**src/rtl/trap_controller.sv**
```systemverilog
// Machine-mode trap sequencer: takes exceptions, interrupts and MRET from commit, updates trap CSRs, redirects fetch.
// Define TRAP_VECTORED_EN to honour mtvec VECTORED mode for interrupts; otherwise every trap targets the mtvec base.
module trap_controller #(
  parameter int               MXLEN        = 64,
  parameter logic [MXLEN-3:0] BOOT_ADDRESS = 'h100
) (
  input  logic             clk_i,
  input  logic             rstn_i,
  input  logic             exc_valid_i,
  input  logic [5:0]       exc_code_i,
  input  logic [MXLEN-1:0] exc_epc_i,
  input  logic [MXLEN-1:0] exc_tval_i,
  input  logic             mret_valid_i,
  input  logic [15:0]      irq_pending_i,
  input  logic [MXLEN-1:0] mtvec_i,
  input  logic             csr_we_i,
  input  logic [11:0]      csr_addr_i,
  input  logic [MXLEN-1:0] csr_wdata_i,
  output logic             busy_o,
  output logic             redirect_valid_o,
  input  logic             redirect_ready_i,
  output logic [MXLEN-1:0] redirect_pc_o,
  output logic [MXLEN-1:0] mepc_o,
  output logic [MXLEN-1:0] mcause_o,
  output logic [MXLEN-1:0] mtval_o,
  output logic             mstatus_mie_o,
  output logic             mstatus_mpie_o,
  output logic [1:0]       mstatus_mpp_o,
  output logic [1:0]       priv_o
);

  localparam logic [1:0] ST_BOOT     = 2'b00;
  localparam logic [1:0] ST_IDLE     = 2'b01;
  localparam logic [1:0] ST_REDIRECT = 2'b10;

  localparam logic [1:0] PRIV_M   = 2'b11;
  localparam logic [1:0] PRIV_U   = 2'b00;
  localparam logic [1:0] MPP_RSVD = 2'b10;

  localparam logic [MXLEN-1:0] BOOT_PC = {BOOT_ADDRESS, 2'b00};
  // Implemented interrupt codes: 1, 3, 5, 7, 9, 11, 13.
  localparam logic [15:0] IRQ_IMPL = 16'h2AAA;

  logic [1:0]       state_reg;
  logic             redirect_valid_reg;
  logic [MXLEN-1:0] redirect_pc_reg;
  logic [MXLEN-1:0] mepc_reg;
  logic [MXLEN-1:0] mcause_reg;
  logic [MXLEN-1:0] mtval_reg;
  logic             mie_reg;
  logic             mpie_reg;
  logic [1:0]       mpp_reg;
  logic [1:0]       priv_reg;

  logic             is_idle;
  logic [15:0]      irq_impl;
  logic             irq_enabled;
  logic             exc_take;
  logic             irq_take;
  logic             mret_take;
  logic             trap_take;
  logic [3:0]       irq_code;
  logic [5:0]       trap_code;
  logic [MXLEN-1:0] trap_base;
  logic [MXLEN-1:0] trap_target;
  logic [MXLEN-1:0] mcause_next;
  logic [MXLEN-1:0] mepc_next;

  assign is_idle     = (state_reg == ST_IDLE);
  assign irq_impl    = irq_pending_i & IRQ_IMPL;
  assign irq_enabled = (priv_reg != PRIV_M) || mie_reg;

  assign exc_take  = is_idle && exc_valid_i;
  assign irq_take  = is_idle && !exc_valid_i && (irq_impl != 16'h0) && irq_enabled;
  assign mret_take = is_idle && !exc_valid_i && !irq_take && mret_valid_i && (priv_reg == PRIV_M);
  assign trap_take = exc_take || irq_take;

  always_comb begin
    irq_code = 4'd0;
    if      (irq_impl[11]) irq_code = 4'd11;
    else if (irq_impl[3])  irq_code = 4'd3;
    else if (irq_impl[7])  irq_code = 4'd7;
    else if (irq_impl[9])  irq_code = 4'd9;
    else if (irq_impl[1])  irq_code = 4'd1;
    else if (irq_impl[5])  irq_code = 4'd5;
    else if (irq_impl[13]) irq_code = 4'd13;
  end

  assign trap_code = exc_take ? exc_code_i : {2'b00, irq_code};

  always_comb begin
    mcause_next              = '0;
    mcause_next[5:0]         = trap_code;
    mcause_next[MXLEN-1]     = irq_take;
  end

  // Interrupts record the next PC verbatim; exceptions clear the halfword bit.
  assign mepc_next = exc_take ? {exc_epc_i[MXLEN-1:1], 1'b0} : exc_epc_i;

  assign trap_base = {mtvec_i[MXLEN-1:2], 2'b00};

`ifdef TRAP_VECTORED_EN
  assign trap_target = (irq_take && (mtvec_i[1:0] == 2'b01))
                     ? trap_base + {{(MXLEN-6){1'b0}}, irq_code, 2'b00}
                     : trap_base;
`else
  logic mode_unused;
  assign mode_unused = ^mtvec_i[1:0];
  assign trap_target = trap_base;
`endif

  always_ff @(posedge clk_i or negedge rstn_i) begin
    if (!rstn_i) begin
      state_reg          <= ST_BOOT;
      redirect_valid_reg <= 1'b1;
      redirect_pc_reg    <= BOOT_PC;
      mepc_reg           <= '0;
      mcause_reg         <= '0;
      mtval_reg          <= '0;
      mie_reg            <= 1'b0;
      mpie_reg           <= 1'b0;
      mpp_reg            <= PRIV_M;
      priv_reg           <= PRIV_M;
    end else begin
      case (state_reg)
        ST_BOOT: begin
          if (redirect_ready_i) begin
            state_reg          <= ST_IDLE;
            redirect_valid_reg <= 1'b0;
          end
        end
        ST_IDLE: begin
          if (trap_take || mret_take) begin
            state_reg          <= ST_REDIRECT;
            redirect_valid_reg <= 1'b1;
            redirect_pc_reg    <= trap_take ? trap_target : mepc_reg;
          end
        end
        ST_REDIRECT: begin
          if (redirect_ready_i) begin
            state_reg          <= ST_IDLE;
            redirect_valid_reg <= 1'b0;
          end
        end
        default: begin
          state_reg          <= ST_BOOT;
          redirect_valid_reg <= 1'b1;
          redirect_pc_reg    <= BOOT_PC;
        end
      endcase

      // A trap or MRET update takes precedence over a coincident CSR write.
      if (trap_take) begin
        mepc_reg   <= mepc_next;
        mcause_reg <= mcause_next;
        mtval_reg  <= exc_take ? exc_tval_i : '0;
        mpie_reg   <= mie_reg;
        mie_reg    <= 1'b0;
        mpp_reg    <= priv_reg;
        priv_reg   <= PRIV_M;
      end else if (mret_take) begin
        mie_reg  <= mpie_reg;
        mpie_reg <= 1'b1;
        priv_reg <= mpp_reg;
        mpp_reg  <= PRIV_U;
      end else if (csr_we_i) begin
        case (csr_addr_i)
          12'h300: begin
            mie_reg  <= csr_wdata_i[3];
            mpie_reg <= csr_wdata_i[7];
            if (csr_wdata_i[12:11] != MPP_RSVD) mpp_reg <= csr_wdata_i[12:11];
          end
          12'h341: mepc_reg   <= {csr_wdata_i[MXLEN-1:1], 1'b0};
          12'h342: mcause_reg <= csr_wdata_i;
          12'h343: mtval_reg  <= csr_wdata_i;
          default: ;
        endcase
      end
    end
  end

  assign busy_o           = (state_reg != ST_IDLE);
  assign redirect_valid_o = redirect_valid_reg;
  assign redirect_pc_o    = redirect_pc_reg;
  assign mepc_o           = mepc_reg;
  assign mcause_o         = mcause_reg;
  assign mtval_o          = mtval_reg;
  assign mstatus_mie_o    = mie_reg;
  assign mstatus_mpie_o   = mpie_reg;
  assign mstatus_mpp_o    = mpp_reg;
  assign priv_o           = priv_reg;

endmodule

```
**config.mk**
```make
export PLATFORM = ihp-sg13g2
export DESIGN_NAME = trap_controller
export DESIGN_NICKNAME = d
export VERILOG_FILES = /design/src/rtl/trap_controller.sv
export SDC_FILE = /design/constraint.sdc
export NUM_CORES = 1
export LEC_CHECK = 0
export ABC_AREA = 1
export BUFFER_PORTS_ARGS = -buffer_cell sg13g2_buf_1
export CAP_MARGIN = 20
export CORE_UTILIZATION = 55
export CTS_CLUSTER_SIZE = 5
export DETAILED_ROUTE_END_ITERATION = 12
export PLACE_DENSITY = 0.86
export SYNTH_ARGS = -nofsm -noshare
export SYNTH_HDL_FRONTEND = slang
export SYNTH_SLANG_ARGS = --single-unit
```
**constraint.sdc**
```tcl
create_clock -name clk_i -period 2.2 [get_ports clk_i]
set_input_delay 0.11 -clock clk_i [delete_from_list [all_inputs] [get_ports clk_i]]
set_output_delay 0.11 -clock clk_i [all_outputs]
set_load 0.1 [all_outputs]
```
**ihp-sg13g2_excerpts/config.mk**
```make
# Some lines of ihp-sg13g2/config.mk
# The design's config.mk overrides what is set with ?=.
export DONT_USE_CELLS += \
sg13g2_lgcp_1 \
sg13g2_sighold \
sg13g2_slgcp_1 \
sg13g2_dfrbp_2
export CORE_MARGIN ?= 17.5
export PLACE_DENSITY ?= 0.65
export MIN_ROUTING_LAYER    ?= Metal2
export MAX_ROUTING_LAYER    ?= Metal5
```
**ihp-sg13g2_excerpts/tech.lef**
```lef
# Some lines of ihp-sg13g2/lef/sg13g2_tech.lef
LAYER Metal1
  TYPE ROUTING ;
  DIRECTION HORIZONTAL ;
  PITCH 0.42 ;
  WIDTH 0.16 ;
END Metal1
LAYER Metal2
  TYPE ROUTING ;
  DIRECTION VERTICAL ;
  PITCH 0.48 ;
  WIDTH 0.20 ;
END Metal2
LAYER Metal3
  TYPE ROUTING ;
  DIRECTION HORIZONTAL ;
  PITCH 0.42 ;
  WIDTH 0.20 ;
END Metal3
LAYER Metal4
  TYPE ROUTING ;
  DIRECTION VERTICAL ;
  PITCH 0.48 ;
  WIDTH 0.20 ;
END Metal4
LAYER Metal5
  TYPE ROUTING ;
  DIRECTION HORIZONTAL ;
  PITCH 0.42 ;
  WIDTH 0.20 ;
END Metal5
# Some lines of ihp-sg13g2/lef/sg13g2_stdcell.lef
SITE CoreSite
  CLASS CORE ;
  SIZE 0.48 BY 3.78 ;
END CoreSite
```
**ihp-sg13g2_excerpts/setRC.tcl**
```tcl
# Some lines of ihp-sg13g2/setRC.tcl
# Resistance in kohm and capacitance in pF, per um of wire. Final timing uses extracted values instead.
set_layer_rc -layer Metal2 -resistance 2.53519E-03 -capacitance 1.69121E-04
set_layer_rc -layer Metal3 -resistance 1.54329E-03 -capacitance 1.82832E-04
set_layer_rc -layer Metal4 -resistance 6.31424E-04 -capacitance 1.66454E-04
set_layer_rc -layer Metal5 -resistance 6.84051E-04 -capacitance 8.57431E-05
set_wire_rc -signal -resistance 2.07259E-03 -capacitance 1.73072E-04
set_wire_rc -clock -resistance 2.48603E-03 -capacitance 1.44812E-04
```
**ihp-sg13g2_excerpts/cells.lib**
```liberty
/* Excerpt of the cell library that the flow read, with its values unchanged. It holds, for a
   selection of cell families, the type with the most total area after synthesis of the first run.
   Some cells of the worst setup path after layout of the first run are included. Delay tables are
   given for some arcs of that path, cut to the rows and columns near its slews and loads. Further
   tables are examples, with their first few index points only. Other cells, attributes and tables
   are omitted. */
/* ihp-sg13g2/lib/sg13g2_stdcell_typ_1p20V_25C.lib */
library (sg13g2_stdcell_typ_1p20V_25C) {
  delay_model : table_lookup;
  capacitive_load_unit (1,pf);
  leakage_power_unit : "1pW";
  time_unit : "1ns";
  voltage_unit : "1V";
  input_threshold_pct_fall : 50;
  input_threshold_pct_rise : 50;
  nom_temperature : 25;
  nom_voltage : 1.2;
  output_threshold_pct_fall : 50;
  output_threshold_pct_rise : 50;
  slew_lower_threshold_pct_fall : 20;
  slew_lower_threshold_pct_rise : 20;
  slew_upper_threshold_pct_fall : 80;
  slew_upper_threshold_pct_rise : 80;
  operating_conditions (sg13g2_stdcell_typ_1p20V_25C) {
    process : 1;
    temperature : 25;
    voltage : 1.2;
  }
  power_lut_template (POWER_7x7ds1) {
    variable_1 : input_transition_time;
    variable_2 : total_output_net_capacitance;
  }
  lu_table_template (TIMING_DELAY_7x7ds1) {
    variable_1 : input_net_transition;
    variable_2 : total_output_net_capacitance;
  }
  power_lut_template (passive_POWER_7x1ds1) {
    variable_1 : input_transition_time;
  }
  cell (sg13g2_a21oi_1) {
    area : 9.072;
    cell_leakage_power : 114.477;
    pin (Y) {
      direction : "output";
      function : "!((A1*A2)+B1)";
    }
    pin (A1) {
      direction : "input";
      capacitance : 0.00301392;
      rise_capacitance : 0.00298592;
      fall_capacitance : 0.00304192;
    }
    pin (A2) {
      direction : "input";
      capacitance : 0.00304949;
      rise_capacitance : 0.00309582;
      fall_capacitance : 0.00300316;
    }
    pin (B1) {
      direction : "input";
      capacitance : 0.00287829;
      rise_capacitance : 0.0029488;
      fall_capacitance : 0.00280779;
    }
  }
  cell (sg13g2_a21oi_2) {
    area : 14.5152;
    pin (Y) {
      direction : "output";
      function : "!((A1*A2)+B1)";
      timing () {
        related_pin : "A2";
        timing_sense : negative_unate;
        timing_type : combinational;
        cell_rise (TIMING_DELAY_7x7ds1) {
          index_1 ("0.0966, 0.174");
          index_2 ("0.001, 0.0468");
          values ( \
            "0.0785486, 0.218856", \
            "0.0945351, 0.246691" \
          );
        }
      }
    }
    pin (A1) {
      direction : "input";
      capacitance : 0.00581304;
      rise_capacitance : 0.00575811;
      fall_capacitance : 0.00586796;
    }
    pin (A2) {
      direction : "input";
      capacitance : 0.00608028;
      rise_capacitance : 0.00617136;
      fall_capacitance : 0.0059892;
    }
    pin (B1) {
      direction : "input";
      capacitance : 0.00564011;
      rise_capacitance : 0.00578165;
      fall_capacitance : 0.00549856;
    }
  }
  cell (sg13g2_buf_1) {
    area : 7.2576;
    pin (X) {
      direction : "output";
      function : "A";
      timing () {
        related_pin : "A";
        timing_sense : positive_unate;
        timing_type : combinational;
        cell_rise (TIMING_DELAY_7x7ds1) {
          index_1 ("0.0186, 0.0966, 0.174, 0.3294");
          index_2 ("0.001, 0.0234, 0.039, 0.0648, 0.108");
          values ( \
            "0.0497009, 0.115315, 0.158891, 0.230819, 0.350969", \
            "0.0829743, 0.149228, 0.192875, 0.26469, 0.385024", \
            "0.103788, 0.170779, 0.214343, 0.286279, 0.406452", \
            "0.132908, 0.202704, 0.246186, 0.317797, 0.437829" \
          );
        }
      }
    }
    pin (A) {
      direction : "input";
      capacitance : 0.00226339;
      rise_capacitance : 0.00229273;
      fall_capacitance : 0.00223405;
    }
  }
  cell (sg13g2_dfrbpq_1) {
    area : 48.9888;
    cell_leakage_power : 510.516;
    pin (Q) {
      direction : "output";
      function : "IQ";
      timing () {
        related_pin : "CLK";
        timing_sense : non_unate;
        timing_type : rising_edge;
        cell_rise (TIMING_DELAY_7x7ds1) {
          index_1 ("0.0186, 0.0966, 0.174");
          index_2 ("0.0234, 0.039, 0.0648");
          values ( \
            "0.221556, 0.264872, 0.336742", \
            "0.259702, 0.303134, 0.374646", \
            "0.28525, 0.328671, 0.400172" \
          );
        }
      }
    }
    pin (CLK) {
      direction : "input";
      capacitance : 0.00276968;
      rise_capacitance : 0.00296935;
      fall_capacitance : 0.00253673;
      internal_power () {
        rise_power (passive_POWER_7x1ds1) {
          index_1 ("0.0186, 0.0966, 0.174");
          values ( \
            "0.0110468, 0.0106605, 0.0106869" \
          );
        }
      }
    }
    pin (D) {
      direction : "input";
      capacitance : 0.00141962;
      rise_capacitance : 0.00140953;
      fall_capacitance : 0.00142972;
    }
    pin (RESET_B) {
      direction : "input";
      capacitance : 0.00508666;
      rise_capacitance : 0.00509659;
      fall_capacitance : 0.00507838;
    }
    ff (IQ,IQN) {
      clear : "RESET_B'";
      clocked_on : "CLK";
      next_state : "D";
    }
  }
  cell (sg13g2_inv_1) {
    area : 5.4432;
    cell_leakage_power : 63.0032;
    pin (Y) {
      direction : "output";
      function : "!(A)";
    }
    pin (A) {
      direction : "input";
      capacitance : 0.00286745;
      rise_capacitance : 0.0029192;
      fall_capacitance : 0.00281571;
    }
  }
  cell (sg13g2_inv_4) {
    area : 10.8864;
    pin (Y) {
      direction : "output";
      function : "!(A)";
      timing () {
        related_pin : "A";
        timing_sense : negative_unate;
        timing_type : combinational;
        cell_fall (TIMING_DELAY_7x7ds1) {
          index_1 ("0.0966, 0.174");
          index_2 ("0.001, 0.0936, 0.156");
          values ( \
            "0.0319803, 0.117677, 0.155566", \
            "0.0399339, 0.151627, 0.196367" \
          );
        }
      }
    }
    pin (A) {
      direction : "input";
      capacitance : 0.0112211;
      rise_capacitance : 0.0114223;
      fall_capacitance : 0.0110198;
    }
  }
  cell (sg13g2_nand2_1) {
    area : 7.2576;
    cell_leakage_power : 81.2456;
    pin (Y) {
      direction : "output";
      function : "!(A*B)";
      timing () {
        related_pin : "A";
        timing_sense : negative_unate;
        timing_type : combinational;
        cell_fall (TIMING_DELAY_7x7ds1) {
          index_1 ("0.0966, 0.174");
          index_2 ("0.001, 0.0234");
          values ( \
            "0.0529312, 0.165599", \
            "0.0657727, 0.201198" \
          );
        }
      }
      internal_power () {
        related_pin : "B";
        rise_power (POWER_7x7ds1) {
          index_1 ("0.0186, 0.0966");
          index_2 ("0.001, 0.0234, 0.039");
          values ( \
            "0.00191815, 0.00206323, 0.00203896", \
            "0.00176814, 0.00192937, 0.00193448" \
          );
        }
      }
    }
    pin (A) {
      direction : "input";
      capacitance : 0.00288593;
      rise_capacitance : 0.00292764;
      fall_capacitance : 0.00284422;
    }
    pin (B) {
      direction : "input";
      capacitance : 0.00297812;
      rise_capacitance : 0.00309603;
      fall_capacitance : 0.0028602;
    }
  }
  cell (sg13g2_nor2_2) {
    area : 10.8864;
    pin (Y) {
      direction : "output";
      function : "!(A+B)";
      timing () {
        related_pin : "A";
        timing_sense : negative_unate;
        timing_type : combinational;
        cell_rise (TIMING_DELAY_7x7ds1) {
          index_1 ("0.0186, 0.0966, 0.174");
          index_2 ("0.0234, 0.039");
          values ( \
            "0.106203, 0.15156", \
            "0.136898, 0.183051", \
            "0.16073, 0.209575" \
          );
        }
      }
    }
    pin (A) {
      direction : "input";
      capacitance : 0.00580332;
      rise_capacitance : 0.0057576;
      fall_capacitance : 0.00584904;
    }
    pin (B) {
      direction : "input";
      capacitance : 0.00560432;
      rise_capacitance : 0.00575112;
      fall_capacitance : 0.00545751;
    }
  }
  cell (sg13g2_nor3_2) {
    area : 16.3296;
    pin (Y) {
      direction : "output";
      function : "!(A+B+C)";
      timing () {
        related_pin : "C";
        timing_sense : negative_unate;
        timing_type : combinational;
        cell_rise (TIMING_DELAY_7x7ds1) {
          index_1 ("0.0186, 0.0966");
          index_2 ("0.001, 0.0468");
          values ( \
            "0.0462979, 0.253526", \
            "0.0695274, 0.282839" \
          );
        }
      }
    }
    pin (A) {
      direction : "input";
      capacitance : 0.00575969;
      rise_capacitance : 0.00569391;
      fall_capacitance : 0.00582547;
    }
    pin (B) {
      direction : "input";
      capacitance : 0.0057518;
      rise_capacitance : 0.00575015;
      fall_capacitance : 0.00575344;
    }
    pin (C) {
      direction : "input";
      capacitance : 0.00557185;
      rise_capacitance : 0.00574315;
      fall_capacitance : 0.00540054;
    }
  }
}
```
* Word level (Yosys, flattened, before mapping) *
Cells that the tools add are included.

storage, ports and cells
  flip-flop bits (word level) = 265
  output and inout bits = 264
  logic and storage cells = 100
  bits of input ports = 296

cells by class
  mux-type cells = 46
  equality and inequality tests = 13
  bitwise gates (word level) = 1
  reductions and logical operators = 30

operator list
  kind                    number
  $mux W64                15
  $pmux W64 S2            1
  $eq A12 B10 Y1 const B  4
  $mux W4                 7
  $mux W2                 9
  $reduce_bool A16 Y1     1
  $reduce_and A3 Y1       4
  $mux W1                 11
  $reduce_bool A2 Y1      5
  $reduce_bool A3 Y1      3
  $ne A2 B1 Y1 const B    4
  $logic_and A1 B1 Y1     7
  $mux W6                 1
  $reduce_and A2 Y1       3
  $eq A2 B2 Y1 const B    2
  $ne A2 B2 Y1 const B    2
  $pmux W2 S2             1
  $logic_or A1 B1 Y1      3
  $eq A2 B1 Y1 const B    1
  $logic_not A1 Y1        2
  $logic_not A2 Y1        1
  $pmux W1 S2             1
  $reduce_or A2 Y1        1
  $not A1 Y1              1

* Logic depth before layout (Yosys ltp) *
Gate-level depths: netlist of the first run.

  word-level depth = 11
  mapped depth = 15
  mapped depth without buffers = 11

* Least setup slack after synthesis of the first run *
OpenSTA, ideal clock, no wires.

  path kind = flip-flop to flip-flop
  start point = reg mie_reg, in the netlist mstatus_mie_o
  end point = reg mepc_reg[10], in the netlist mepc_o[10]
  arrival = 1438 ps
  cell stages (with the launch flop) = 13
  clock period less this slack = 1559 ps
  setup slack = 641 ps
  path buffers = 3
  required time = 2079 ps
  library setup time = 121 ps
  path through = dfrbpq_1 -> inv_1 -> nand2_1 -> nand2_1 -> nor2_2 -> nor2_1 -> buf_4 -> a21oi_2 -> nand2_2 -> buf_4 -> buf_8 -> nand2_1 -> nand2_1

between the ends
  longest elaborated chain between the ends = 8
  elaborated cells on any way between the ends = 12
  classes of those cells = 1 x eq/ne; 1 x mux; 10 x reduce/logical

RTL lines
  what                              line  text
  from (decl)                       50    logic mie_reg;
  from (signal assigned)            162   mie_reg <= mpie_reg;
  from (signal assigned)            169   mie_reg <= csr_wdata_i[3];
  $logic_or A1 B1 Y1 (*)            71    assign irq_enabled = (priv_reg != PRIV_M) || mie_reg;
  $logic_and A1 B1 Y1 (*)           74    assign irq_take = is_idle && !exc_valid_i && (irq_impl != 16'h0) && irq_enabled;
  $logic_not A1 Y1                  75    assign mret_take = is_idle && !exc_valid_i && !irq_take && mret_valid_i && (priv_reg == PRIV_M);
  $logic_and A1 B1 Y1 (3 in a row)  75
  $ne A2 B1 Y1 (no line)            --
  $reduce_and A3 Y1 (no line)       --
  to (signal assigned)              154   mepc_reg <= mepc_next;
  to (signal assigned)              173   12'h341: mepc_reg <= {csr_wdata_i[MXLEN-1:1], 1'b0};
  to (decl)                         47    logic [MXLEN-1:0] mepc_reg;

Every way passes the cells marked *; elsewhere a longest branch is shown, timed or not.
A chain may end at the register's enable or synchronous reset.

* Worst setup path in the final report of the first run *
  start point = reg state_reg[0]
  end point = reg mtval_reg[51], in the netlist mtval_o[51]

between the ends
  longest elaborated chain between the ends = 10
  elaborated cells on any way between the ends = 16
  classes of those cells = 2 x eq/ne; 2 x mux; 12 x reduce/logical

RTL lines
  what                              line    text
  from (decl)                       44      logic [1:0] state_reg;
  from (signal assigned)            114     state_reg <= ST_BOOT;
  from (signal assigned)            128     state_reg <= ST_IDLE;
  from (signal assigned)            134     state_reg <= ST_REDIRECT;
  $eq A2 B1 Y1 (*)                  69      assign is_idle = (state_reg == ST_IDLE);
  $logic_and A1 B1 Y1               74, 75
  $logic_and A1 B1 Y1 (2 in a row)  74
  $logic_not A1 Y1                  75
  $logic_and A1 B1 Y1 (3 in a row)  75
  $ne A2 B1 Y1 (no line)            --
  $reduce_and A3 Y1 (no line)       --
  to (signal assigned)              156     mtval_reg <= exc_take ? exc_tval_i : '0;
  to (signal assigned)              175     12'h343: mtval_reg <= csr_wdata_i;
  to (decl)                         49      logic [MXLEN-1:0] mtval_reg;

Marked as above.

* Use of the excerpt's cells after synthesis of the first run *
instances and area
  cell type                      number  total area (um^2)
  dfrbpq_1                       265     12982.0
  nand2_1                        606     4398.1
  a21oi_1                        177     1605.7
  inv_1                          272     1480.6
  buf_1                          29      210.5
  nor2_2                         7       76.2
  nor3_2                         3       49.0
  inv_4                          2       21.8
  a21oi_2                        1       14.5
  types not in the excerpt (17)  413     4474.2
  all cells                      1775    25312.6

* Cell delays on the worst setup path of the routed design of the first run *
Loads are pin plus wire capacitance. Wire resistance can move a delay away from a plain table lookup.

launch
  path kind = flip-flop to flip-flop
  launch clock arrival = 0.3209 ns

arc by arc
  cell type  timing arc  edge in and out  input wire delay (ns)  input slew (ns)  output load (pF)  cell delay (ns)  output arrival (ns)
  dfrbpq_1   CLK to Q    rise to rise     0.0000                 0.0225           0.0240            0.2246           0.5455
  inv_4      A to Y      rise to fall     0.0006                 0.1032           0.0224            0.0528           0.5990
  nor3_2     C to Y      fall to rise     0.0004                 0.0361           0.0102            0.0936           0.6929
  nand2_1    A to Y      rise to fall     0.0001                 0.0993           0.0067            0.0823           0.7754
  nor2_2     A to Y      fall to rise     0.0001                 0.0613           0.0361            0.1600           0.9354
  nor2_1     B to Y      rise to fall     0.0003                 0.1620           0.0373            0.1868           1.1224
  a21oi_2    A2 to Y     fall to rise     0.0006                 0.1440           0.0420            0.2202           1.3433
  buf_1      A to X      rise to rise     0.0002                 0.1998           0.0432            0.2305           1.5740
  buf_1      A to X      rise to rise     0.0015                 0.1818           0.0391            0.2158           1.7913
  buf_1      A to X      rise to rise     0.0009                 0.1651           0.0364            0.2042           1.9964
  nand3_1    B to Y      rise to fall     0.0002                 0.1540           0.0088            0.1454           2.1420
  nand2_1    A to Y      fall to rise     0.0001                 0.1136           0.0034            0.0559           2.1980

at the end point
  arrival = 2.1980 ns
  required time = 2.4062 ns
  setup slack = 0.2082 ns

==> metrics.md, run 1 <==
| Metric | Value |
|---|---|
| Status | `finished clean` |
| RSZ-0062 raised after global routing | `false` |
| PwrDens | `898 mW/mm²` |
| #FFs+latches synth | `roughly 270` |
| R2r setup slk | `0.21 ns` |
| Clock Latency Late Sink | `0.33 ns` |
| Max clock buf depth | `3` |
| Nets@finish | `2797` |
| Leakage | `~1000 nW` |
| Final WL | `~73 mm` |
| Dpl hpwl | `between 50 and 60 mm` |
| Final GP Congestion | `0.622` |
| Site Rows | `56` |
| Area of the multi-input gates | `0.00917 mm²` |
| Endpoint type of the worst setup path | `flip-flop` |
| # Taps | `0` |
| Max Cap Viol | `0` |
| Placed cell count | `2434` |
| Setup CP Type | `reg2reg` |
| Metal4 WL post-DR | `around 6 mm` |
| Synth-to-Final Area Change | `26.9%` |
| Post-route ant nets | `0` |
| Max-fanout violation count | `0` |
| Register Area | `roughly 0.013 mm²` |
| CP max FO | `8` |
| Syn nets | `just over 2000` |
| Worst-case reg-to-reg path depth | `11` |
| Peak VDD IR | `11100 µV` |
| Pre-CTS setup slack | `0.212 ns` |
| Final Hold Slack | `approximately 0.040 ns` |
| Fin cells | `2502` |
| Die height | `250 µm` |
| Detailed Routing Iterations Pass 1 | `5` |
| Initial antenna violation count | `0` |
| Initial core utilization | `55.9%` |
| Critical Path Source | `state_reg[0]` |
| Root Driver | `buf_8` |
| Fmax | `502 MHz` |
| Core ar. | `0.0453 mm²` |
| DR iter-0 viols | `1307` |
| Die Footprint | `0.0623 mm²` |
| I/O Buffers | `548` |
| Vias/cell | `between 5 and 6` |
| First-pass GRT wire length | `106 mm` |
| Hold Crit Class | `in2reg` |
| Critical Path Source Type | `flip-flop` |
| Gr usage total | `14.8%` |
| Clock transition at path regs | `0.02 ns` |
| Final Max Tran Viols | `0` |
| Die W | `250 µm` |
| Final period utilization | `about nine tenths` |
| Wirelength per Cell | `29.1 µm` |
| Fraction of layout instances using a drive strength above 1 | `4.04%` |
| DR WL Metal3 | `approximately 31 mm` |
| Worst reg2reg path startpoint | `state_reg[0]` |
| Post-synthesis sequential area ratio | `51.3%` |
| Reg2reg end | `mtval_o[51]` |
| Pin count of the biggest net entering global routing | `9` |
| Most frequent cells in the layout | `753 x buf_1, 606 x nand2_1, 272 x inv_1, 265 x dfrbpq_1, 177 x a21oi_1` |
| # setup viols final | `0` |
| Mean Syn Cell Area | `between 10 and 15 µm²` |
| Antenna diodes | `0` |
| CTS Sinks | `265` |
| Commonest non-fill, non-tap cell in the layout | `buf_1` |
| Metal2 Wirelength | `35.4 mm` |
| Crit path DAT | `2.20 ns` |
| Required time worst endpoint | `2.41 ns` |
| Crit path time final | `around 2 ns` |
| Cell count after synthesis | `1775` |
| H-tree Lvls | `3` |
| Worst-Margin Slew | `0.488 ns` |
| Layout fillers | `roughly 2100` |
| Yosys cell types | `26` |
| Remaining DRCs | `0` |
| CTS buffer count | `62` |
| Remaining Overflow, GRT | `0` |
| Vias in the first global route | `14400` |
| Final-report hold violation count | `0` |
| Synth warn | `1` |
| Fin worst setup slack | `around 0.21 ns` |
| Setup total negative slack | `0 ns` |
| Max-slew headroom | `around four fifths` |
| Post_cts resized | `0` |
| Worst setup path end | `mtval_o[51]` |
| # IOs | `560` |
| Clk_skew | `between 0.009 and 0.01 ns` |
| CTS tree | `built` |
| Via count | `14700` |
| Netlist Area Pre-Place | `approximately 0.025 mm²` |
synth_stat cells:
library cell	count	area (µm²)
nor2b_2	1	12.7
nor2_2	7	76.2
buf_2	26	236
nor2b_1	3	27.2
a21oi_2	1	14.5
inv_1	272	1480
inv_4	2	21.8
nand3b_1	2	25.4
and2_1	1	9.07
nor3_1	5	45.4
nand4_1	1	10.9
nand2b_1	64	581
a21oi_1	177	1610
nand2_2	6	65.3
a22oi_1	3	32.5
buf_8	46	1090
buf_1	29	210
nor3_2	3	49.0
nand3_1	75	680
o21ai_1	154	1400
nor2_1	14	102
nand2_1	606	4400
a21o_1	1	12.7
nor4_1	2	21.8
dfrbpq_1	265	13000
buf_4	9	131
stage by stage:
| stage | cell area (µm²) | utilization [%] | power [mW] |
|---|---|---|---|
| after floorplan | 25300 | - | 20.7 |
| after global placement | 29300 | 64.7 | 22.8 |
| after detailed placement | 29300 | 64.7 | 23.1 |
| after CTS | 32100 | 70.9 | 28.8 |
| after global routing | 32100 | 70.9 | 29.8 |
| final | 32100 | 70.9 | 28.8 |
how the worst min path moves through the flow:
stage                        to      startpoint  depth (start not counted)
finish              mtval_o[16]  exc_tval_i[16]                          5
global placement    mtval_o[11]     mtval_o[11]                          2
detailed placement  mtval_o[11]     mtval_o[11]                          2
floorplan           mcause_o[0]          rstn_i                          0
CTS                 mtval_o[18]  exc_tval_i[18]                          5
global route         mtval_o[5]   exc_tval_i[5]                          5
routing by layer:
| metal | global-route usage, % | up-vias | share of wire, % |
|---|---|---|---|
| Metal5 | 0 | - | 0.088 |
| Metal4 | 1.45 | 8 | 8.2 |
| Metal3 | 22.5 | 768 | 43 |
| Metal2 | 36.8 | 6798 | 49 |
| Metal1 | - | 7154 | - |
power by group:
group	internal, mW	switching (mW)
registers	9.52	0.900
logic	2.19	10.6
clock network	3.96	1.68
worst max-delay path, stage by stage (launching register included):
cell and delay, ns:
dfrbpq_1 0.22, inv_4 0.05, nor3_2 0.09, nand2_1 0.08, nor2_2 0.16, nor2_1 0.19
a21oi_2 0.22, buf_1 0.23, buf_1 0.22, buf_1 0.20, nand3_1 0.15, nand2_1 0.06
cell families after synthesis:
group | count (synthesis) | share of synthesized area, %
buffers and inverters | 384 | 12.5
AOI/OAI and AO/OA | 336 | 12.1
DFF | 265 | 51.3
and+or+nand+nor | 790 | 24.1
timing repair:
action                    in CTS  in global routing
setup buffers                  0                  0
hold buffers                   3                  0
hold endpoints to repair       3                  0
layout make-up:
cell class,instances,area share (%)
sequential,265,40.4
multi-input combinational,1126,28.5
timing repair buffer,772,17.8
clock buffer,65,8.57
inverter,274,4.68
Note: power is estimated with default switching activity, not from simulation.
==> inputs of run 2 (changes only) <==
- CELL_PAD_IN_SITES_DETAIL_PLACEMENT: unset -> 0
- CELL_PAD_IN_SITES_GLOBAL_PLACEMENT: unset -> 1
- CORE_UTILIZATION: 55 -> 42
- CTS_BUF_LIST: unset -> sg13g2_buf_8
- PLACE_DENSITY: 0.86 -> 0.87
==> run 2 against run 1 <==
Against the previous run: sequential power barely moved; clock power fell by 37%; combinational power barely moved; sequential share of layout area rose by 1.4 points; largest cell class unchanged; sequential cell count did not move; setup slack improved by 0.027 ns; highest routed layer unchanged.
==> metrics.md, run 2 (synthesized netlist as in run 1, its figures left out) <==
| Metric | Value |
|---|---|
| Status | `finished clean` |
| CP Cell Sequence | `inv_4 > nor3_2 > nand2_1 > nor2_2 > nor3_2 > a21oi_2 > nand2_2 > buf_2 > buf_1 > nand2_1 > nand2_1` |
| Peak VDD IR | `roughly 42000 µV` |
| Post-route ant nets | `0` |
| Site Rows | `64` |
| Vias in the first global route | `14200` |
| Max stage delay on crit path | `0.31 ns` |
| Crit path time final | `1.97 ns` |
| Crit-path slowest cell | `nand2_2` |
| Required time worst endpoint | `2.37 ns` |
| Int Power | `13.9 mW` |
| Hold Crit Class | `in2reg` |
| Fin area | `0.0310 mm²` |
| Logic pwr share | `approximately 48%` |
| Post-CTS setup buffers | `0` |
| Fmax | `509 MHz` |
| Final WL | `74.8 mm` |
| Max Cap Viol | `0` |
| Dpl hpwl | `62.8 mm` |
| Max clock buf depth | `3` |
| Via count | `14100` |
| Clk_skew | `0.0143 ns` |
| Clock Latency Late Sink | `0.30 ns` |
| Setup CP Type | `reg2reg` |
| Gr usage total | `12.0%` |
| CP delay by family, top | `simple AND/OR/NAND/NOR gates` |
| CP max FO | `8` |
| Most numerous cell on the critical path | `nand2_1` |
| Final-report hold violation count | `0` |
| # Taps | `0` |
| Nets@finish | `2800` |
| Vias/cell | `approximately 5.6` |
| Remaining Overflow, GRT | `0` |
| Sw frac | `roughly half` |
| Remaining DRCs | `0` |
| Wirelength per Cell | `29.9 µm` |
| Worst-Margin Slew | `0.513 ns` |
| I/O Buffers | `548` |
| Die W | `280 µm` |
| Synth-to-Final Area Change | `22.6%` |
| H-tree Lvls | `3` |
| Clock transition at path regs | `roughly 0.030 ns` |
| Pin count of the biggest net entering global routing | `9` |
| Most frequent cells in the layout | `741 x buf_1, 606 x nand2_1, 272 x inv_1, 265 x dfrbpq_1, 177 x a21oi_1` |
| Reg power frac | `38.9%` |
| Die height | `280 µm` |
| Root Driver | `buf_8` |
| Crit path DAT | `2.13 ns` |
| First-pass GRT wire length | `106 mm` |
| Final Max Tran Viols | `0` |
| Setup total negative slack | `0 ns` |
| Pre-CTS setup slack | `0.256 ns` |
| # setup viols final | `0` |
| DR iter-0 viols | `981` |
| # IOs | `560` |
| Critical Path Source Type | `flip-flop` |
| CTS buffer count | `62` |
| Clock power frac | `13.2%` |
| Core ar. | `0.0592 mm²` |
| Fraction of layout instances using a drive strength above 1 | `under 10%` |
| Antenna diodes | `0` |
| Final GP Congestion | `0.607` |
| Final period utilization | `89.3%` |
| Area after DPL | `0.0295 mm²` |
| CTS Sinks | `approximately 270` |
| Max-fanout violation count | `0` |
| Die Footprint | `0.0787 mm²` |
| Buf/Inv on CP | `3` |
| RSZ-0062 raised after global routing | `false` |
| Leakage | `1890 nW` |
| Initial antenna violation count | `0` |
| Max-slew headroom | `79.5%` |
| Fin worst setup slack | `0.235 ns` |
| Endpoint type of the worst setup path | `flip-flop` |
| Sw power | `12.9 mW` |
| Initial core utilization | `between 40% and 50%` |
| Commonest non-fill, non-tap cell in the layout | `buf_1` |
| PwrDens | `863 mW/mm²` |
| CTS tree | `built` |
| Detailed Routing Iterations Pass 1 | `5` |
[run 2: changes by cell type in the layout (fill, tap and decap cells not counted)]
cell | before | now
dlygate4sd3_1 | 3 | 1
buf_8 | 11 | 75
buf_4 | 4 | 2
buf_2 | 10 | 21
buf_1 | 753 | 741
buf_16 | 56 | 0
[run 2: power groups by stage]
stage | sequential (mW) | combinational [mW] | clock (mW)
2_1_floorplan | 17.0 | 3.60 | 0
3_3_place_gp | 10.4 | 12.7 | 0
3_5_place_dp | 10.5 | 12.8 | 0
4_1_cts | 10.4 | 12.8 | 3.54
5_1_grt | 10.6 | 13.5 | 3.75
6_report | 10.4 | 12.8 | 3.54
[run 2: layer usage]
metal / vias up / wire (µm) / GRT usage [%]
Metal3: 355 / 33800 / 19.5
Metal4: 4 / 3160 / 0.427
Metal2: 6555 / 37800 / 28.8
Metal1: 7160 / - / -
Metal5: - / 53 / 0
[run 2: final timing paths]
check                                      start                to  slack, ns  depth (start not counted)
max in group asynchronous                 rstn_i        mepc_o[56]       1.27                          4
worst max register to register      state_reg[0]       mtval_o[48]       0.23                         11
worst min-delay path            redirect_ready_i  redirect_valid_o       0.05                          3
worst max-delay path                state_reg[0]       mtval_o[48]       0.23                         11
min in group asynchronous                 rstn_i       mtval_o[43]       0.41                          2
worst min register to register      mcause_o[25]      mcause_o[25]       0.29                          2
[run 2: tightest hold or removal path: cells and delay by family]
kind,cells,cell delay (ns)
compound gates,1,0.06
buf+inv,1,0.07
simple gates,1,0.07
[run 2: through the flow]
step                      std cells  total power, mW  hold slack [ns]  utilization [%]
after CTS                      2505             26.8           0.0308             52.4
after global routing           2505             27.8           0.0311             52.4
after detailed placement       2439             23.3            0.282             49.8
final                          2505             26.8           0.0523             52.4
after floorplan                1775             20.7            0.207                -
after global placement         2439             23.1            0.279             49.8
[run 2: cell type report]
class                           count  area (µm²)
Fill cell                        3560       28200
Sequential cell                   265       13000
Multi-Input combinational cell   1126        9170
Timing Repair Buffer              775        5850
Clock buffer                       65        1530
Inverter                          274        1500
[run 2: what timing repair did]
action | CTS | global route
gates resized for setup | 0 | 0
endpoints found under the hold margin | 1 | 0
setup endpoints to repair | 0 | 0
hold buffers | 1 | 0
==> inputs of run 3 (changes only) <==
- REMOVE_ABC_BUFFERS: unset -> 1
==> run 3 against run 2 <==
Against the previous run: via count grew 0.65%; total power is essentially flat; worst hold slack improved by 0.0062 ns; first-iteration DRC count fell by 7.5%; critical path depth rose by 1; combinational power is essentially flat; largest cell class unchanged; global-route usage up 0.11 points; highest routed layer unchanged; largest power group unchanged.
==> metrics.md, run 3 (synthesized netlist as in run 1, its figures left out) <==
| Metric | Value |
|---|---|
| Status | `finished clean` |
| Setup total negative slack | `0 ns` |
| Site Rows | `64` |
| Remaining Overflow, GRT | `0` |
| Required time worst endpoint | `2.38 ns` |
| Via count | `14200` |
| Layout fillers | `3513` |
| # IOs | `560` |
| Root Driver | `buf_8` |
| R2r setup slk | `0.26 ns` |
| Max Cap Viol | `0` |
| Worst-Margin Slew | `between 0.5 and 0.6 ns` |
| Max-fanout violation count | `0` |
| H-tree Lvls | `3` |
| Pin count of the biggest net entering global routing | `9` |
| Crit path DAT | `between 2 and 2.5 ns` |
| Final Max Tran Viols | `0` |
| Reg2reg end | `mepc_o[29]` |
| Gr usage total | `12.1%` |
| Post-route ant nets | `0` |
| Vias/cell | `5.63` |
| Core ar. | `between 0.05 and 0.06 mm²` |
| CTS buffer count | `62` |
| Utilization after layout | `52.3%` |
| Vias in the first global route | `14400` |
| Clock Latency Late Sink | `0.30 ns` |
| Detailed Routing Iterations Pass 1 | `5` |
| Cells on Worst Hold Path | `4` |
| Clk_skew | `between 0.01 and 0.015 ns` |
| First-pass GRT wire length | `108 mm` |
| Metal2 Wirelength | `37.4 mm` |
| Hold Path Origin | `mtvec_i[10]` |
| CTS tree | `built` |
| Worst reg2reg path startpoint | `state_reg[0]` |
| Wirelength per Cell | `29.9 µm` |
| # Taps | `0` |
| Initial antenna violation count | `0` |
| Crit path time final | `1.94 ns` |
| Hold Crit Class | `in2reg` |
| Synth-to-Final Area Change | `22.3%` |
| Remaining DRCs | `0` |
| Final-report hold violation count | `0` |
| Max clock buf depth | `3` |
| Initial core utilization | `between 40% and 50%` |
| Clock transition at path regs | `0.03 ns` |
| Post-CTS setup buffers | `0` |
| DR WL Metal3 | `34.7 mm` |
| Most frequent cells in the layout | `757 x buf_1, 606 x nand2_1, 272 x inv_1, 265 x dfrbpq_1, 177 x a21oi_1` |
| Fmax | `~520 MHz` |
| Setup CP Type | `reg2reg` |
| Final WL | `about 75 mm` |
| Metal4 WL post-DR | `just over 3 mm` |
| Leakage | `1900 nW` |
| Peak VDD IR | `39400 µV` |
| Dpl hpwl | `62.9 mm` |
| CTS Sinks | `265` |
| Final period utilization | `88.1%` |
| Critical Path Source Type | `flip-flop` |
| PwrDens | `864 mW/mm²` |
| CP max FO | `8` |
| Pre-CTS setup slack | `0.231 ns` |
| Final Hold Slack | `0.0585 ns` |
| Nets@finish | `around 2800` |
| Die W | `280 µm` |
| # setup viols final | `0` |
| Endpoint type of the worst setup path | `flip-flop` |
| Final GP Congestion | `0.602` |
| Commonest non-fill, non-tap cell in the layout | `buf_1` |
| Antenna diodes | `0` |
| RSZ-0062 raised after global routing | `false` |
| I/O Buffers | `548` |
| Fin worst setup slack | `between 0.2 and 0.3 ns` |
| Die Footprint | `0.0787 mm²` |
| Die height | `280 µm` |
| Worst-case reg-to-reg path depth | `12` |
| DR iter-0 viols | `907` |
| Worst hold endpoint | `redirect_pc_o[10]` |
| Fraction of layout instances using a drive strength above 1 | `4.42%` |
| Max-slew headroom | `79.8%` |
==> run 3: changes by cell type in the layout (fill, tap and decap cells not counted), sizes merged <==
cell | previous run | this run
buf | 839 | 848
==> run 3: worst max path at each step <==
| stage | startpoint | end | slack, ns | cells after the start |
|---|---|---|---|---|
| after global placement | irq_pending_i[5] | mtval_o[44] | 0.23 | 12 |
| after detailed placement | irq_pending_i[3] | mtval_o[1] | 0.23 | 12 |
| final | state_reg[0] | mepc_o[29] | 0.26 | 12 |
| after global routing | state_reg[0] | mtval_o[26] | 0.1 | 11 |
| after CTS | state_reg[0] | mtval_o[1] | 0.25 | 11 |
| after floorplan | state_reg[0] | mtval_o[0] | -4.78 | 9 |
==> run 3: what timing repair did <==
item,in CTS,in global routing
endpoints found under the hold margin,0,1
hold buffers,0,1
gates resized for setup,0,0
==> run 3: layout make-up <==
class | instances | area [µm²] | area share [%]
sequential | 265 | 13000 | 41.9
multi-input combinational | 1126 | 9170 | 29.6
timing repair buffer | 784 | 5790 | 18.7
clock buffer | 65 | 1530 | 4.95
inverter | 274 | 1500 | 4.85
==> run 3: metal layers <==
layer / part of all wire, % / up-vias / global-route usage [%]
Metal1: - / 7191 / -
Metal3: 46 / 379 / 20.0
Metal5: 0.0093 / - / 0
Metal2: 50 / 6594 / 28.7
Metal4: 4.1 / 2 / 0.432
==> run 3: power breakdown <==
part / total, mW / internal (mW) / switching, mW
Clock: 3.55 / 2.16 / 1.39
Combinational: 12.8 / 2.20 / 10.6
Sequential: 10.4 / 9.51 / 0.900
==> run 3: critical path, cell delays in order (launching register included) <==
cell and delay [ns]:
dfrbpq_1 0.22, inv_4 0.05, nor2_2 0.16, inv_4 0.06
nor2_2 0.13, inv_1 0.19, nand2_2 0.14, buf_1 0.20
buf_2 0.19, buf_1 0.23, a21oi_1 0.12, nand2b_1 0.10
nand2_1 0.04
==> run 3: metrics by stage <==
stage                     instance area (µm²)  power, mW  instances
after CTS                               31000       26.8       2513
after detailed placement                29400       23.2       2448
final                                   31000       26.8       2514
after floorplan                         23700       20.2       1665
after global routing                    31000       27.8       2514
after global placement                  29400       23.1       2448
